File: config.mk
export PLATFORM = asap7
export DESIGN_NAME = baccarat_dealer
export DESIGN_NICKNAME = d
export VERILOG_FILES = /design/src/rtl/baccarat_dealer.sv
export SDC_FILE = /design/constraint.sdc
export NUM_CORES = 1
export LEC_CHECK = 0
export BUFFER_PORTS_ARGS = -buffer_cell BUFx2_ASAP7_75t_R
export CAP_MARGIN = 20
export CORE_MARGIN = 1.5
export CORE_UTILIZATION = 56
export CORNER = BC
export CTS_BUF_LIST = BUFx2_ASAP7_75t_R BUFx4_ASAP7_75t_R BUFx8_ASAP7_75t_R
export DETAILED_ROUTE_END_ITERATION = 10
export GPL_TIMING_DRIVEN = 0
export MAX_ROUTING_LAYER = M5
export PLACE_DENSITY = 0.95
export SLEW_MARGIN = 20
export SYNTH_ARGS = -nofsm -noshare
export SYNTH_HDL_FRONTEND = slang
export SYNTH_SLANG_ARGS = --single-unit
File: constraint.sdc
# times in ps, capacitances in fF
create_clock -name clk -period 483 [get_ports clk]
set_clock_uncertainty 15 [all_clocks]
set_input_delay 24.15 -clock clk [delete_from_list [all_inputs] [get_ports clk]]
set_output_delay 24.15 -clock clk [all_outputs]
set_load 0.5 [all_outputs]
File: src/rtl/baccarat_dealer.sv
// -----------------------------------------------------------------------------
// baccarat_dealer
// Sequencing controller for one baccarat round. Issues one-hot card-load
// strobes to the player/banker hand registers (one card per step), applies
// the third-card rules using the scorer outputs, then declares the winner.
//
// Ports:
//   clk         rising-edge clock
//   reset       synchronous active-high reset, priority over step
//   step        advance request, one state per high cycle
//   pscore      player hand score 0..9 (combinational from scorer)
//   dscore      banker hand score 0..9 (combinational from scorer)
//   pcard3      player third-card raw rank 1..13
//   load_pcard  player card load enables, bit i loads card i+1 (Mealy)
//   load_dcard  banker card load enables, same encoding (Mealy)
//   player_win  pscore > dscore, or tie; valid while done
//   dealer_win  dscore > pscore, or tie; valid while done
//   done        round complete (state RESULT)
// -----------------------------------------------------------------------------
module baccarat_dealer (
    input  logic       clk,
    input  logic       reset,
    input  logic       step,
    input  logic [3:0] pscore,
    input  logic [3:0] dscore,
    input  logic [3:0] pcard3,
    output logic [2:0] load_pcard,
    output logic [2:0] load_dcard,
    output logic       player_win,
    output logic       dealer_win,
    output logic       done
);

    localparam int unsigned SCORE_W = 4;

    typedef enum logic [3:0] {
        DEAL_P1    = 4'd0,
        DEAL_D1    = 4'd1,
        DEAL_P2    = 4'd2,
        DEAL_D2    = 4'd3,
        CHECK      = 4'd4,
        DEAL_P3    = 4'd5,
        BANKER_DEC = 4'd6,
        DEAL_D3    = 4'd7,
        RESULT     = 4'd8
    } state_e;

    state_e             state_q;
    state_e             state_d;
    logic [SCORE_W-1:0] pcard3_val;
    logic               banker_draw;
    logic               natural;

    // Face cards and tens count as zero in baccarat.
    assign pcard3_val = (pcard3 > SCORE_W'(9)) ? SCORE_W'(0) : pcard3;

    assign natural = (pscore >= SCORE_W'(8)) || (dscore >= SCORE_W'(8));

    // Banker third-card table, indexed by banker score and player's third card.
    always_comb begin
        banker_draw = 1'b0;
        case (dscore)
            4'd0, 4'd1, 4'd2: banker_draw = 1'b1;
            4'd3:             banker_draw = (pcard3_val != SCORE_W'(8));
            4'd4:             banker_draw = (pcard3_val >= SCORE_W'(2)) && (pcard3_val <= SCORE_W'(7));
            4'd5:             banker_draw = (pcard3_val >= SCORE_W'(4)) && (pcard3_val <= SCORE_W'(7));
            4'd6:             banker_draw = (pcard3_val >= SCORE_W'(6)) && (pcard3_val <= SCORE_W'(7));
            default:          banker_draw = 1'b0;
        endcase
    end

    // State register.
    always_ff @(posedge clk) begin
        if (reset) begin
            state_q <= DEAL_P1;
        end else begin
            state_q <= state_d;
        end
    end

    // Next-state and outputs; strobes are suppressed during reset.
    always_comb begin
        state_d    = state_q;
        load_pcard = 3'b000;
        load_dcard = 3'b000;
        done       = 1'b0;
        player_win = 1'b0;
        dealer_win = 1'b0;

        case (state_q)
            DEAL_P1: if (step) begin
                load_pcard[0] = ~reset;
                state_d       = DEAL_D1;
            end
            DEAL_D1: if (step) begin
                load_dcard[0] = ~reset;
                state_d       = DEAL_P2;
            end
            DEAL_P2: if (step) begin
                load_pcard[1] = ~reset;
                state_d       = DEAL_D2;
            end
            DEAL_D2: if (step) begin
                load_dcard[1] = ~reset;
                state_d       = CHECK;
            end
            CHECK: if (step) begin
                if (natural) begin
                    state_d = RESULT;
                end else if (pscore <= SCORE_W'(5)) begin
                    state_d = DEAL_P3;
                end else if (dscore <= SCORE_W'(5)) begin
                    state_d = DEAL_D3;
                end else begin
                    state_d = RESULT;
                end
            end
            DEAL_P3: if (step) begin
                load_pcard[2] = ~reset;
                state_d       = BANKER_DEC;
            end
            BANKER_DEC: if (step) begin
                state_d = banker_draw ? DEAL_D3 : RESULT;
            end
            DEAL_D3: if (step) begin
                load_dcard[2] = ~reset;
                state_d       = RESULT;
            end
            RESULT: begin
                // Terminal; scores are stable since no further loads occur.
                done       = ~reset;
                player_win = ~reset & (pscore >= dscore);
                dealer_win = ~reset & (dscore >= pscore);
            end
            default: state_d = DEAL_P1;
        endcase
    end

endmodule

==> results.md, run 1 <==
- Most flops, register: state_q
- Overflow after GRT: 0
- Drt first pass iters: 3
- Vias: 848
- Syn nets: 99
- Endpoints failing hold: 0
- CP max FO: 10
- Layout fillers: 85
- H-tree depth: 1
- Max-slew headroom: 89.96%
- Chip Width: 7.037 µm
- Worst Setup SP: state_q[3]
- Routed M4 length: 15 µm
- Cell area power density: 4260 nW/µm²
- DP HPWL: 183.3 µm
- Min cycle time layout: 209.2 ps
- Setup TNS: 0 ps
- Pleak: 6.796 nW
- Placed cells: 135
- Max clock buf depth: 2
- WL M3: 101 µm
- Root buffer cell: BUFx2
- Min-delay src: reset
- Max Cap Viol: 0
- Flip-flop and latch count after synthesis: 4
- Crit Path Class: reg -> out
- Die Y: 7.037 µm
- Layout cell share with drive strength beyond 1: 44.14%
- Die ar.: 49.52 µm²
- Critical path endpoint category: output pin
- Reg2reg setup slack: 305 ps
- Fin cells: 139
- Warning count from the yosys run: 1
- Max FFs per register: 4
- Input/output buffers: 23
- Number of global-route vias before repair: 840
- Post-synth design cell area: 9.127 µm²
- Nets: 128
- GRT Overall Usage: 6.900%
- # rows: 14
- # DRC: 0
- IO Pins: 24
- 1st-iter DRT viols: 7
- Worst vdd ir: 1324 µV
- Final period util: 43.31%
- Antenna viol nets, final: 0
- Post-route M2 wirelength: 77 µm
- Arr. time, crit path: 170 ps
- CP Launch Type: flop
- Placer Congestion: 0.5239
- Routed wire length per instance: 1.489 µm
- Sequential-to-total area share from yosys stat: 12.78%
- Cells after synthesis: 84
- Core Region: 15.10 µm²
- Clock sinks: 4
- Starting density of the core: 60.42%
- Critical R2R Launch: state_q[1]
- CTS tree: done
- Final Max Slew Viols: 0
- Synthesis-to-layout area growth: 30.51%
- Biggest regs: state_q x4
- TritonCTS Buffers: 3
- Largest net degree at the start of global routing: 11
- Clock latency on the worst-skew pair: 26 ps
- Mean area per synthesized cell: 0.1087 µm²
- RSZ-0062 raised after global routing: no
- Worst min path class: in -> reg
- Least-Margin Pin Slew: 32.14 ps
- Yosys cell types: 28
- Final wirelength: 207 µm
- CTS clk-pin slew, worst paths: 8 ps
- Setup violations, final: 0
- First-pass GRT wire length: 339 µm
- Commonest cells after routing, fill and taps aside: BUFx2 (29), INVx1 (11), AO21x1 (10), AND3x1 (6)
- ANT cells: 0
- # Post-CTS Setup Buffers: 0
- DR vias/cell: 6.101
- Status: finished, final reports clean
- Req. time, crit path: 444 ps
- Most common cell after layout, fill and taps aside: BUFx2
- Fmax: 4781 MHz
==> worst max-delay path, cell delays in order (launching register included) <==
cell and delay (ps):
DFFHQNx1 46, BUFx2 30, NOR2x1 14, NAND2x1 14, INVx1 12, OA21x2 15
BUFx2 13
==> final timing paths <==
path / to / depth (start not counted)
setup / recovery: player_win / 6
hold / removal: state_q[1] / 3
setup reg to reg: state_q[0] / 6
hold reg to reg: state_q[0] / 2
==> where the power goes <==
part	leakage, nW	switching, mW	internal [mW]
clock network	0.130	0.00524	0.00817
logic	6.02	0.0124	0.0113
registers	0.649	0.000272	0.0134
total	6.80	0.0179	0.0329
==> metrics by stage <==
step	hold WS [ps]	setup WS (ps)	utilization [%]	total power [mW]	cell area, µm²
2_1_floorplan	5.832	312.5	-	0.03089	9.127
3_3_place_gp	23.58	304.0	76.93	0.03693	11.62
3_5_place_dp	23.97	302.9	76.93	0.03735	11.62
4_1_cts	8.427	274.4	78.86	0.05064	11.91
5_1_grt	8.640	267.7	78.86	0.05268	11.91
6_report	8.697	273.8	78.86	0.05075	11.91
==> final cells by class <==
type	count	area (µm²)	share of cell area [%]
multi-input cells	64	7.042	59.12
repair buffers	24	1.750	14.69
flip-flops and latches	4	1.166	9.792
well taps	28	0.8165	6.854
inverters	12	0.5395	4.529
plain buffers	4	0.3791	3.182
clock buffers	3	0.2187	1.836
==> cells in the mapped netlist <==
master    instances  area [µm²]
AND5x1            1      0.1166
OA21x2            5      0.5103
AO32x1            1      0.1166
OR4x1             1      0.1021
AOI22x1           1      0.1458
AND4x1            3      0.3062
AO21x1           10      0.8748
OA31x2            1      0.2187
AOI211x1          1      0.1750
AO31x2            2      0.4666
DFFHQNx1          4       1.166
NOR2x1            5      0.4374
AOI21x1           3      0.3499
XNOR2x2           1      0.1604
OR2x2             1     0.08748
NAND2x1           4      0.3499
AOI221x1          3      0.6124
BUFx3             1     0.08748
INVx1            11      0.4811
BUFx6f            1      0.1458
OR3x1             5      0.4374
BUFx2             2      0.1458
OAI21x1           2      0.2333
AO221x1           1      0.1458
AND3x1            6      0.5249
OA211x2           2      0.2333
INVx2             1     0.05832
AND2x2            5      0.4374
==> kinds of logic (layout without fill, tap and decap cells) <==
group | count (synthesis) | count (layout) | synth area share, %
compound gates | 32 | 32 | 44.73
xor+xnor | 1 | 1 | 1.757
simple gates | 31 | 31 | 30.67
buf+inv | 16 | 43 | 10.06
flops | 4 | 4 | 12.78
==> repair_timing <==
item / in CTS / in global routing
endpoints found under the hold margin: 3 / 0
gates resized for setup: 0 / 0
hold buffers: 1 / 0
==> layer usage <==
metal	part of all wire, %	track usage (%)	vias up
M2	37	10.49	425
M7	0	-	-
M5	6.3	3.475	0
M6	0	-	0
M1	-	-	361
M4	7.2	1.082	12
M3	49	10.80	50
No activity file was read; power rests on OpenSTA's default activity.
==> inputs of run 2 (changes only) <==
- CORE_UTILIZATION: 56 -> 47
- PLACE_DENSITY: 0.95 -> 0.89
- clock period: 483 -> 174 ps (I/O delays scaled with it)
==> results.md, run 2 (synthesis results as in run 1) <==
- ANT cells: 0 (unchanged)
- Status: finished, final reports clean
- Overflow after GRT: 0 (unchanged)
- Die Y: 7.406 µm (+5.2%)
- Comb pwr share: 54.5% (+8.0 points)
- Req. time, crit path: 150 ps (-294 ps)
- Crit Path Class: reg -> out
- Root buffer cell: BUFx2
- Arr. time, crit path: 150 ps (-20 ps)
- Biggest regs: state_q x4
- Total Power Consumption: 0.1675 mW (+230%)
- Nets: 144 (+13%)
- Min cycle time layout: 173.6 ps
- Worst vdd ir: 5082 µV (+280%)
- Routed wire length per instance: 1.764 µm (+18%)
- M2 usage: 10.22% (-0.26 points)
- Critical path endpoint category: output pin
- Net Sw Frac: 34.36% (-0.83 points)
- Clock sinks: 4 (unchanged)
- Commonest cells after routing, fill and taps aside: BUFx2 (26), BUFx3 (13), AO21x1 (10), INVx1 (9), BUFx6f (6)
- Gr busiest metal: M3
- Synthesis-to-layout area growth: 58.63%
- Most flops, register: state_q
- RSZ-0062 raised after global routing: yes
- Setup violations, final: 0 (unchanged)
- Largest net degree at the start of global routing: 11 (unchanged)
- Critical R2R Launch: state_q[0]
- Least-Margin Pin Slew: 28.27 ps (-3.871 ps)
- Switching Power: 0.05756 mW (+220%)
- Worst hold slack: 7.446 ps (-1.251 ps)
- Number of global-route vias before repair: 930 (+11%)
- Final wirelength: 277 µm (+34%)
- Starting density of the core: 51.52% (-8.9 points)
- 1st-iter DRT viols: 0 (-7)
- Worst Setup SP: state_q[1]
- Drt first pass iters: 1 (-2)
- Placer Congestion: 0.5713 (+9.0%)
- DR vias/cell: 6.541 (+7.2%)
- GRT Overall Usage: 7.545% (+0.65 points)
- CP Launch Type: flop
- Clock share of power: 22.4% (-4.0 points)
- DP HPWL: 187.8 µm (+2.5%)
- Max FFs per register: 4 (unchanged)
- Clock latency on the worst-skew pair: 25 ps (about the same)
- Reg2reg setup slack: 0.6 ps (-305 ps)
- Worst min path class: in -> reg
- Max-slew headroom: 91.17% (+1.2 points)
- Antenna viol nets, final: 0 (unchanged)
- Max clock buf depth: 2 (unchanged)
- GRT M4 Usage: 1.833% (+0.75 points)
- Layout cell share with drive strength beyond 1: 55.12% (+11 points)
- Core Region: 17.71 µm² (+17%)
- First-pass GRT wire length: 391 µm (+15%)
- Reg2Reg Capture Point: state_q[0]
- Endpoints failing hold: 0 (unchanged)
- Cell Int Power: 0.1099 mW (+230%)
- M3 GRT Util: 13.05% (+2.2 points)
- Final period util: 99.77%
- Max Cap Viol: 0 (unchanged)
- Most common cell after layout, fill and taps aside: BUFx2
- Chip Width: 7.406 µm (+5.2%)
- IO Pins: 24 (unchanged)
- # rows: 15 (+1)
- Pleak: 10.35 nW (+52%)
- Worst setup path end: dealer_win
- Fmax: 5760 MHz
- Final Max Slew Viols: 0 (unchanged)
- CTS tree: done
- Sequential share of power: 23.1% (-3.9 points)
- TritonCTS Buffers: 3 (unchanged)
- Vias: 1027 (+21%)
- CTS clk-pin slew, worst paths: 7 ps (about the same)
- Layout fillers: 69 (-19%)
- H-tree depth: 1 (unchanged)
- CP max FO: 2 (-8)
- # DRC: 0 (unchanged)
- Input/output buffers: 23 (unchanged)
- Die ar.: 54.85 µm² (+11%)
- Cell area power density: 11570 nW/µm² (+170%)
- R2R cell count: 6 (unchanged)
==> run 2: final cells by class <==
class                   instances  area [µm²]  share of cell area, %
multi-input cells              64       7.392                  51.06
repair buffers                 40       3.630                  25.08
flip-flops and latches          4       1.166                  8.056
well taps                      30      0.8748                  6.042
inverters                      12      0.6124                  4.230
plain buffers                   4      0.5832                  4.028
clock buffers                   3      0.2187                  1.511
==> run 2: worst max-delay path: stages, from the launching register on <==
cell and delay [ps]:
DFFHQNx1 42, BUFx6f 17, AND3x4 20, NAND2x2 8
BUFx3 15, AOI21x1 8, BUFx3 13
==> run 2: per-layer routing <==
layer / wire, µm / vias up / share of wire [%]
M7: 0 / - / 0
M6: 0 / 0 / 0
M5: 12 / 0 / 4.3
M4: 26 / 10 / 9.4
M3: 141 / 87 / 51
M2: 97 / 537 / 35
M1: - / 393 / -
==> run 2: how the worst min path moves through the flow <==
stage | from | to | cells after the start
global placement | reset | state_q[1] | 2
finish | reset | state_q[0] | 4
CTS | reset | state_q[0] | 4
global route | reset | state_q[0] | 4
floorplan | reset | state_q[0] | 1
detailed placement | reset | state_q[0] | 2
==> run 2: power by group through the flow <==
stage | logic [mW] | registers, mW | clock network [mW]
2_1_floorplan | 0.0471 | 0.0387 | 0
3_3_place_gp | 0.0637 | 0.0387 | 0
3_5_place_dp | 0.0650 | 0.0388 | 0
4_1_cts | 0.0769 | 0.0384 | 0.0373
5_1_grt | 0.0938 | 0.0388 | 0.0395
6_report | 0.0913 | 0.0387 | 0.0375
==> run 2: repair_timing <==
action                                  in CTS  in global routing
resized for setup                            8                 18
setup buffers                                9                  5
hold buffers                                 3                  0
pin swaps                                    1                  3
endpoints found under the hold margin        3                  0
endpoints found under the setup margin       8                  8
==> run 2: stage by stage <==
step | cells | instance area (µm²) | setup TNS (ps) | util, % | setup slack, ps
after global routing | 157 | 14.48 | -13.53 | 81.73 | -3.158
after detailed placement | 137 | 11.68 | -1.569 | 65.93 | -1.569
after floorplan | 84 | 9.127 | 0 | - | 3.538
after global placement | 137 | 11.68 | -0.7424 | 65.93 | -0.7424
final | 157 | 14.48 | 0 | 81.73 | 0.3997
after CTS | 152 | 13.21 | 0 | 74.57 | 0.3075
==> inputs of run 3 (changes only) <==
==> constraint.sdc (replaced) <==
# times in ps, capacitances in fF
create_clock -name clk -period 174 [get_ports clk]
set_clock_uncertainty 15 [all_clocks]
set_input_delay 17.4 -clock clk [delete_from_list [all_inputs] [get_ports clk]]
set_output_delay 17.4 -clock clk [all_outputs]
set_load 0.5 [all_outputs]
==> results.md, run 3 (synthesis results as in run 1) <==
- Status: finished, violations left
- Violated checks: setup timing
- Setup violations, final: 10 (+10)
- Design area: 15.09 µm² (+4.2%)
- Antenna viol nets, final: 0 (unchanged)
- Cell Int Power: 0.1080 mW (-1.8%)
- Largest net degree at the start of global routing: 10 (-1)
- Biggest regs: state_q x4
- Clock latency on the worst-skew pair: 26 ps (about the same)
- Cell area power density: 11280 nW/µm² (-2.5%)
- Critical path endpoint category: output pin
- Most common cell after layout, fill and taps aside: BUFx2
- Most flops, register: state_q
- Overflow after GRT: 0 (unchanged)
- Input/output buffers: 23 (unchanged)
- Root buffer cell: BUFx2
- Post-route M2 wirelength: 101 µm (+4.1%)
- Placer Congestion: 0.5713 (unchanged)
- WL M3: 170 µm (+21%)
- Total Power Consumption: 0.1703 mW (+1.7%)
- 1st-iter DRT viols: 22 (+22)
- Max Cap Viol: 0 (unchanged)
- Final period util: 107.0% (+7.2 points)
- Clock share of power: 23.6% (+1.2 points)
- Number of global-route vias before repair: 917 (-1.4%)
- Placed Area: 11.68 µm² (unchanged)
- Max clock buf depth: 2 (unchanged)
- Starting density of the core: 51.52% (unchanged)
- Drt first pass iters: 4 (+3)
- Req. time, crit path: 142 ps (-9 ps)
- RSZ-0062 raised after global routing: yes
- DR vias/cell: 6.671 (+2.0%)
- Die ar.: 54.85 µm² (unchanged)
- GRT Overall Usage: 7.688% (+0.14 points)
- Min cycle time layout: 186.2 ps (+12.60 ps)
- Switching Power: 0.06228 mW (+8.2%)
- Final worst slack: -12.20 ps (-12.60 ps)
- Layout fillers: 70 (+1.4%)
- Worst min path class: in -> reg
- # rows: 15 (unchanged)
- Fmax: 5371 MHz (-6.8%)
- Arr. time, crit path: 154 ps (+4 ps)
- Routed wire length per instance: 2.057 µm (+17%)
- DP HPWL: 187.8 µm (unchanged)
- Pleak: 11.39 nW (+10%)
- FF/Latch Area: 1.166 µm² (unchanged)
- CP Launch Type: flop
- CTS clk-pin slew, worst paths: 9 ps (+2 ps)
- Comb pwr share: 53.6% (-0.9 points)
- Final wirelength: 325 µm (+17%)
- Vias: 1054 (+2.6%)
- Least-Margin Pin Slew: 30.26 ps (+1.995 ps)
- Commonest cells after routing, fill and taps aside: BUFx2 (21), BUFx3 (17), AO21x1 (10), BUFx6f (7), INVx1 (7)
- Worst vdd ir: 4275 µV (-16%)
- CTS tree: done
- Routed M4 length: 40 µm (+54%)
- IO Pins: 24 (unchanged)
- H-tree depth: 1 (unchanged)
- Core Region: 17.71 µm² (unchanged)
- Sequential share of power: 22.7% (-0.4 points)
- Chip Width: 7.406 µm (unchanged)
- Clock sinks: 4 (unchanged)
- Reg2reg setup slack: -2 ps (-2 ps)
- # DRC: 0 (unchanged)
- Nets: 145 (+0.69%)
- CP max FO: 2 (unchanged)
- Final Max Slew Viols: 0 (unchanged)
- First-pass GRT wire length: 395 µm (+1.0%)
- Synthesis-to-layout area growth: 65.34%
- Max-slew headroom: 90.54% (-0.62 points)
- ANT cells: 0 (unchanged)
- Max FFs per register: 4 (unchanged)
- Net Sw Frac: 36.58% (+2.2 points)
- TritonCTS Buffers: 3 (unchanged)
- Die Y: 7.406 µm (unchanged)
- Crit Path Class: reg -> out
- Area of the multi-input gates: 7.684 µm² (+3.9%)
- Endpoints failing hold: 0 (unchanged)
- Setup TNS: -39.81 ps (-39.81 ps)
- Layout cell share with drive strength beyond 1: 59.38% (+4.3 points)
-- run 3: worst paths after layout --
| check | from | end | depth (start not counted) |
|---|---|---|---|
| worst min-delay path | reset | state_q[2] | 3 |
| worst min register to register | state_q[0] | state_q[0] | 4 |
| worst max-delay path | state_q[1] | dealer_win | 6 |
| worst max register to register | state_q[1] | state_q[1] | 6 |
-- run 3: worst max-delay path: stages (launching register included) --
cell      delay [ps]
DFFHQNx1          44
BUFx6f            17
AND3x4            20
NAND2x2            8
BUFx3             14
AOI21x1            9
BUFx3             14
-- run 3: timing repair --
item,4_1_cts,5_1_grt
pin swaps,2,8
endpoints found under the hold margin,3,0
setup buffers,10,8
setup endpoints to repair,9,12
gates resized for setup,11,31
hold buffers,1,0
-- run 3: layout make-up --
class	instances	area share [%]
inverters	12	4.541
repair buffers	41	25.70
plain buffers	4	3.865
well taps	30	5.797
clock buffers	3	1.449
multi-input cells	64	50.92
flip-flops and latches	4	7.729
-- run 3: through the flow --
stage	setup slack (ps)	util, %	cells	hold WS, ps
final	-12.20	85.19	158	2.881
after CTS	-8.720	74.16	151	1.658
after detailed placement	-2.531	65.93	137	17.28
after global routing	-15.00	85.19	158	3.334
after floorplan	3.538	-	84	-0.9183
after global placement	-0.7424	65.93	137	16.89
-- run 3: power by group through the flow --
| stage | logic, mW | clock network, mW | registers (mW) |
|---|---|---|---|
| after floorplan | 0.0471 | 0 | 0.0387 |
| after global placement | 0.0637 | 0 | 0.0387 |
| after detailed placement | 0.0650 | 0 | 0.0388 |
| after CTS | 0.0726 | 0.0373 | 0.0384 |
| after global routing | 0.0936 | 0.0406 | 0.0388 |
| final | 0.0913 | 0.0403 | 0.0387 |
-- run 3: routing by layer --
layer	up-vias	track usage, %	share of wire, %
M7	-	-	0
M5	0	3.079	4.0
M2	534	11.06	31
M3	111	12.69	52
M1	395	-	-
M4	14	1.753	12
M6	0	-	0
